File: src/rtl/fetch_seq.sv
// Instruction-fetch sequencer: owns the PC, captures imem words and
// hands them downstream; advances via the external incrementer or JNO.
module fetch_seq #(
  parameter int unsigned PC_W    = 2,
  parameter int unsigned INSTR_W = 8
) (
  input  logic               clk,
  input  logic               rst_n,
  input  logic               run,
  output logic [PC_W-1:0]    imem_addr,
  input  logic [INSTR_W-1:0] imem_rdata,
  input  logic               imem_valid,
  output logic [PC_W-1:0]    inc_prev,
  input  logic [PC_W-1:0]    inc_value,
  input  logic               inc_carry,
  input  logic               ovf_flag,
  output logic [INSTR_W-1:0] instr_out,
  output logic               instr_valid,
  input  logic               instr_ready,
  output logic               wrapped,
  output logic               halted
);

  typedef enum logic [1:0] {
    IDLE,
    REQ,
    HOLD,
    HALT
  } state_t;

  localparam logic [1:0] OP_JNO = 2'b00;
  localparam logic [1:0] OP_HLT = 2'b11;

  state_t            state;
  logic [PC_W-1:0]   pc;
  logic [1:0]        opcode;
  logic [PC_W-1:0]   target;
  logic              accept;
  logic              do_halt;
  logic              do_jump;

  assign imem_addr = pc;
  assign inc_prev  = pc;

  assign opcode = instr_out[INSTR_W-1 -: 2];
  assign target = instr_out[PC_W-1:0];
  assign accept = (state == HOLD) && instr_ready;

  always_comb begin
    do_halt = 1'b0;
    do_jump = 1'b0;
    unique case (1'b1)
      (opcode == OP_HLT): do_halt = 1'b1;
      (opcode == OP_JNO): do_jump = !ovf_flag;
      default:            ;
    endcase
  end

  always_ff @(posedge clk or negedge rst_n) begin
    if (!rst_n) begin
      state       <= IDLE;
      pc          <= '0;
      instr_out   <= '0;
      instr_valid <= 1'b0;
      wrapped     <= 1'b0;
      halted      <= 1'b0;
    end else begin
      unique case (state)
        IDLE: begin
          if (run) state <= REQ;
        end
        REQ: begin
          if (imem_valid) begin
            instr_out   <= imem_rdata;
            instr_valid <= 1'b1;
            state       <= HOLD;
          end
        end
        HOLD: begin
          if (accept) begin
            instr_valid <= 1'b0;
            if (do_halt) begin
              halted <= 1'b1;
              state  <= HALT;
            end else if (do_jump) begin
              // taken jumps never count as a wrap, even to address 0
              pc    <= target;
              state <= REQ;
            end else begin
              pc    <= inc_value;
              state <= REQ;
              if (inc_carry) wrapped <= 1'b1;
            end
          end
        end
        HALT: ;
        default: state <= IDLE;
      endcase
    end
  end

endmodule

File: config.mk
export PLATFORM = asap7
export DESIGN_NAME = fetch_seq
export DESIGN_NICKNAME = d
export VERILOG_FILES = /design/src/rtl/fetch_seq.sv
export SDC_FILE = /design/constraint.sdc
export NUM_CORES = 1
export LEC_CHECK = 0
export ABC_AREA = 1
export BUFFER_PORTS_ARGS = -buffer_cell BUFx4_ASAP7_75t_R
export CAP_MARGIN = 30
export CORE_UTILIZATION = 54
export CORNER = BC
export CTS_BUF_LIST = BUFx16f_ASAP7_75t_R
export CTS_CLUSTER_SIZE = 12
export DETAILED_ROUTE_END_ITERATION = 7
export PLACE_DENSITY = 0.91
export SYNTH_ARGS = -nofsm -noshare
export SYNTH_HDL_FRONTEND = slang
export SYNTH_SLANG_ARGS = --single-unit
File: constraint.sdc
# times in ps, capacitances in fF
create_clock -name clk -period 440 [get_ports clk]
set_clock_uncertainty 5 [all_clocks]
set_input_delay 66 -clock clk [delete_from_list [all_inputs] [get_ports clk]]
set_output_delay 66 -clock clk [all_outputs]
set_load 1 [all_outputs]
==> flow_summary.ini, run 1 <==
[pwr]
ir_drop_v = 0.00420
p_clk_share_pct = 56.8
cellLeakagePower_uw = 0.00984
p_comb_share_pct = 13.1
power.total_uw = 149
netSwitchingPower_uw = 32.7
swShare_pct = 22.0
p_int_uw = 116
pwr_density_cell_nw_per_um2 = 8390
p_seq_share_pct = 30.1

[timing]
fmax_mhz = 5400
min_period_ps = 185
relSlewSlack_pct = 80.6
period_share_pct = 42.1
setup_slack_ps = 255
worst_pin_slew_ps = 62.2
rsz0062_at_grt = false
fin_setup_tns_ps = 0
hold_viol = 0
setup_violations = 0
drv_slew = 0

[clock_tree]
cts_max_path_buffers = 2
cts_sinks = 15
ctsRootBufferMaster = BUFx16f
post_cts_resized = 0
cts_tree = done
clk_latency_ps = 28
cts_made_buffers = 3
postCtsSetupBuffers = 0
hold_buffers = 0
cts.htree.levels = 1
path_clk_slew_ps = 7

[logic_synthesis]
seq_area_frac_synth_pct = 46.0
syn_area_per_cell_um2 = 0.134
syn_inst = 92
synth_top_flop_cell = DFFASRHQNx1
yosysTopAreaCellShare_pct = 46.0
yosysWarningCount = 1
synth_most_common_cell = INVx1
ys_top_cells_by_count = INVx1 (20), DFFASRHQNx1 (15), NOR2x1 (13)
async_reset_ff_share_pct = 100
synthTopCellsByArea = DFFASRHQNx1 (46%), OAI21x1 (9.4%), NOR2x1 (9.2%)
synthDistinctLibCells = 19
yosys.area.top_type = DFFASRHQNx1
mappedNetlistArea_um2 = 12.4
synth.ff_latch_count = 15

[hold_path]
min_path_type = reg -> reg

[die]
io_pins = 32
rows = 17
die_h_um = 6.78
core_um2 = 21.8
dieArea_um2 = 46.0
start_util_pct = 56.7
fp.dieW_um = 6.78

[setup_path]
path_max_fanout = 5
critical_path_required_ps = 369
critPathCaptureType = primary output
critPathKind = reg -> out
worstPathArrival_ps = 114
worst_setup_path_start_kind = flip-flop

[placement]
io_buffers = 31
placed_area_um2 = 16.7
gp_congestion = 0.499
pre_cts_ws_ps = 271
dp_hpwl_um = 184
place_inst = 167

[status]
status = complete, no violations

[global_route]
grt_pass1_wl_um = 389
grt_max_degree = 18
grt_overflow = 0
track_usage_pct = 6.96
grt_pass1_vias = 917

[flow_run]
drv_cap = 0

[routing]
drc = 0
drt_iter0_drc = 18
vias_per_cell = 5.06
routed_wl_um = 222
wl_per_cell_um = 1.30
antenna_left = 0
dr.pass1.iters = 2
vias = 865

[finish]
diodes = 0
final_nets = 155
instances_no_fill = 171
area_growth_pct = 43.2
drive_gt1_share_pct = 32.1
post-route-cell-area_um2 = 17.7
[cells by family (layout without fill, tap and decap cells)]
kind of cell,count (synthesis),in the layout,share of synthesized area [%]
buffers and inverters,27,58,12.4
AO/OA/AOI/OAI,25,25,21.1
AND/OR/NAND/NOR,24,24,20.2
flip-flops,15,15,46.0
other,1,15,0.354
[area by class of cell]
class / instances / area, um^2
fill: 114 / 4.11
multi-input combinational: 49 / 5.10
clock inverter: 1 / 0.0437
tap: 34 / 0.991
inverter: 23 / 1.09
clock buffer: 3 / 0.962
timing repair buffer: 31 / 3.16
sequential: 15 / 5.69
tie: 15 / 0.656
[cells in the final DEF, fill, tap and decap left out, drive strengths merged]
| cell type | count |
|---|---|
| OA21 | 2 |
| DFFASRHQN | 15 |
| AOI21 | 3 |
| NOR3 | 2 |
| TIEHI | 15 |
| NAND2 | 5 |
| BUF | 34 |
| INV | 24 |
| OAI21 | 10 |
| NOR2 | 15 |
| NAND3 | 1 |
| AND2 | 1 |
| AO21 | 10 |
[state kept, by name, indices dropped and copies added, names as in the netlist]
signal,cells
instr_valid,1
instr_out,8
halted,1
imem_addr,2
state,2
wrapped,1
[path summary, 6_finish.rpt]
kind	slack, ps	depth (start not counted)	startpoint	to
max	255	2	instr_out[6]	instr_out[6]
min	33	1	wrapped	wrapped
max reg2reg	276	5	state[0]	instr_out[7]
min reg2reg	33	1	wrapped	wrapped
max in group asynchronous	383	1	rst_n	instr_valid
min in group asynchronous	37	1	rst_n	state[0]
[critical path: stages (launching register included)]
cell,delay (ps)
DFFASRHQNx1,55
INVx1,12
BUFx4,19
[metrics by stage]
stage	hold slack (ps)	util (%)
after floorplan	30.7	-
after global placement	32.2	76.5
after detailed placement	32.6	76.5
after CTS	32.9	81.1
after global routing	33.7	81.1
final	32.8	81.1
[routing by layer]
layer / routed length, um / track usage (%) / up-vias
M7: 0 / 0 / -
M6: 0 / 0 / 0
M1: - / - / 350
M3: 108 / 14.4 / 53
M4: 26 / 3.66 / 17
M2: 75 / 13.1 / 445
M5: 11 / 2.96 / 0
[power by group through the flow]
stage	sequential [uW]	clock [uW]	combinational (uW)
detailed placement	45.2	0	19.5
floorplan	44.9	0	8.77
CTS	44.7	84.5	19.6
global route	44.8	86.4	20.4
finish	44.6	84.4	19.4
global placement	45.1	0	19.1
No activity file was read; power rests on OpenSTA's default activity.
==> run 2, diff against run 1 <==
--- a/config.mk
+++ b/config.mk
@@ -8,12 +8,12 @@
 export ABC_AREA = 1
 export BUFFER_PORTS_ARGS = -buffer_cell BUFx4_ASAP7_75t_R
 export CAP_MARGIN = 30
-export CORE_UTILIZATION = 54
+export CORE_UTILIZATION = 50
 export CORNER = BC
 export CTS_BUF_LIST = BUFx16f_ASAP7_75t_R
 export CTS_CLUSTER_SIZE = 12
 export DETAILED_ROUTE_END_ITERATION = 7
-export PLACE_DENSITY = 0.91
+export PLACE_DENSITY = 0.86
 export SYNTH_ARGS = -nofsm -noshare
 export SYNTH_HDL_FRONTEND = slang
 export SYNTH_SLANG_ARGS = --single-unit
==> constraint.sdc (replaced) <==
# times in ps, capacitances in fF
create_clock -name clk -period 175 [get_ports clk]
set_clock_uncertainty 5 [all_clocks]
set_input_delay 26.25 -clock clk [delete_from_list [all_inputs] [get_ports clk]]
set_output_delay 26.25 -clock clk [all_outputs]
set_load 1 [all_outputs]
==> run 2 against run 1 <==
Flip-flop and latch count did not move. Setup slack got worse by 230 ps. Sequential power rose to 2.5 times the previous value. Critical path type is now reg -> reg. Critical endpoint is now imem_addr[1]. Non-clock buffer count rose by 2. Combinational power rose to 2.5 times the previous value. Core utilization fell by 6.1 points. Via count fell by 2.0%. Register-to-register slack got worse by 250 ps. Die area rose by 5.6%. Global-route usage fell by 1.2 points.
==> flow_summary.ini, run 2 (synthesized netlist as in run 1, its figures left out) <==
[routing]
dr.pass1.iters = 2
wl_per_cell_um = 1.22
vias_per_cell = 4.85
drc = 0
routed_wl_um = 213
antenna_left = 0
drt_iter0_drc = 8
vias = 848

[clock_tree]
path_clk_slew_ps = 7
cts_max_path_buffers = 2
cts_tree = done
post_cts_resized = 0
cts_sinks = 15
postCtsSetupBuffers = 0
cts_made_buffers = 3
ctsRootBufferMaster = BUFx16f
clk_latency_ps = 28
cts.htree.levels = 1

[timing]
hold_viol = 0
worst_pin_slew_ps = 56.0
fmax_mhz = 6680
setup_violations = 0
period_share_pct = 85.6
min_period_ps = 150
fin_setup_tns_ps = 0
drv_slew = 0
rsz0062_at_grt = false
relSlewSlack_pct = 82.5

[finish]
post-route-cell-area_um2 = 17.9
layout_common_cells = BUFx4 (31), INVx1 (21), DFFASRHQNx1 (15), TIEHIx1 (15), NOR2x1 (13)
diodes = 0
fill_cells = 116
final_nets = 157
layout_commonest_cell = BUFx4
area_growth_pct = 44.9
top_register = instr_out
drive_gt1_share_pct = 33.1
largest_reg_flops = 8

[pwr]
power.total_uw = 373
cellLeakagePower_uw = 0.00999
ir_drop_v = 0.0160
pwr_density_cell_nw_per_um2 = 20800

[hold_path]
min_path_type = in -> async

[global_route]
grt_overflow = 0
grt_pass1_wl_um = 364
grt_pass1_vias = 899
grt_max_degree = 18
track_usage_pct = 5.73

[setup_path]
reg2reg_from = state[1]
reg2reg_slack_ps = 25
r2r_end = imem_addr[1]
critPathKind = reg -> reg
worst_setup_path_start_kind = flip-flop
reg2reg_depth = 5
path_max_fanout = 6
critical_path_required_ps = 183
critPathCaptureType = flip-flop
worstPathArrival_ps = 158

[die]
io_pins = 32
dieArea_um2 = 48.6
fp.dieW_um = 6.97
core_um2 = 23.9
die_h_um = 6.97
start_util_pct = 51.8
rows = 18

[placement]
gp_congestion = 0.491
placed_area_um2 = 16.8
dp_hpwl_um = 173
io_buffers = 31

[flow_run]
drv_cap = 0

[status]
status = complete, no violations
## run 2: cell types whose count changed in the layout (fill, tap and decap cells not counted), sizes merged
cell / previous run / this run
BUF: 34 / 36
## run 2: how the worst max path moves through the flow
stage	depth (start not counted)	to	slack [ps]	start
floorplan	7	instr_out[5]	25	state[0]
global route	5	imem_addr[1]	19	state[1]
CTS	5	imem_addr[1]	27	state[1]
global placement	5	imem_addr[1]	28	state[1]
finish	5	imem_addr[1]	25	state[1]
detailed placement	5	imem_addr[0]	28	state[1]
## run 2: what timing repair did
action / in CTS / in global routing
endpoints found under the hold margin: 15 / 0
hold buffers: 1 / 0
endpoints found under the setup margin: 0 / 0
## run 2: area by class of cell
| class | count | area, um^2 | area share (%) |
|---|---|---|---|
| clock buffer | 3 | 0.962 | 5.37 |
| clock inverter | 1 | 0.0437 | 0.244 |
| inverter | 23 | 1.09 | 6.10 |
| multi-input combinational | 49 | 5.10 | 28.5 |
| sequential | 15 | 5.69 | 31.7 |
| tap | 36 | 1.05 | 5.86 |
| tie | 15 | 0.656 | 3.66 |
| timing repair buffer | 33 | 3.32 | 18.6 |
## run 2: report_power, final
| group | leakage [uW] | internal, uW | total [uW] | switching [uW] |
|---|---|---|---|---|
| Clock | 0.000995 | 157 | 212 | 54.6 |
| Combinational | 0.00721 | 27.8 | 49.2 | 21.4 |
| Sequential | 0.00179 | 106 | 112 | 5.77 |
| Total | 0.00999 | 292 | 373 | 81.7 |
## run 2: worst max-delay path, cell delays in order (launching register included)
cell and delay, ps:
DFFASRHQNx1 49, INVx2 22, NAND2x1 13, NOR2x1 16, NAND2x1 16, OAI21x1 12
## run 2: through the flow
| stage | worst slack [ps] | instances | hold WS (ps) | util (%) |
|---|---|---|---|---|
| floorplan | 24.6 | 106 | 4.35 | - |
| global placement | 28.1 | 170 | 30.8 | 70.5 |
| detailed placement | 28.3 | 170 | 30.7 | 70.5 |
| CTS | 26.6 | 175 | 10.0 | 75.0 |
| global route | 19.4 | 175 | 9.88 | 75.0 |
| finish | 25.2 | 175 | 8.98 | 75.0 |
## run 2: metal layers
metal | global-route usage (%) | routed length (um) | vias up
M2 | 10.7 | 73 | 422
M5 | 2.61 | 11 | 0
M1 | - | - | 354
M3 | 11.6 | 105 | 54
M6 | 0 | 0 | 0
M4 | 3.32 | 23 | 18
M7 | 0 | 0 | -
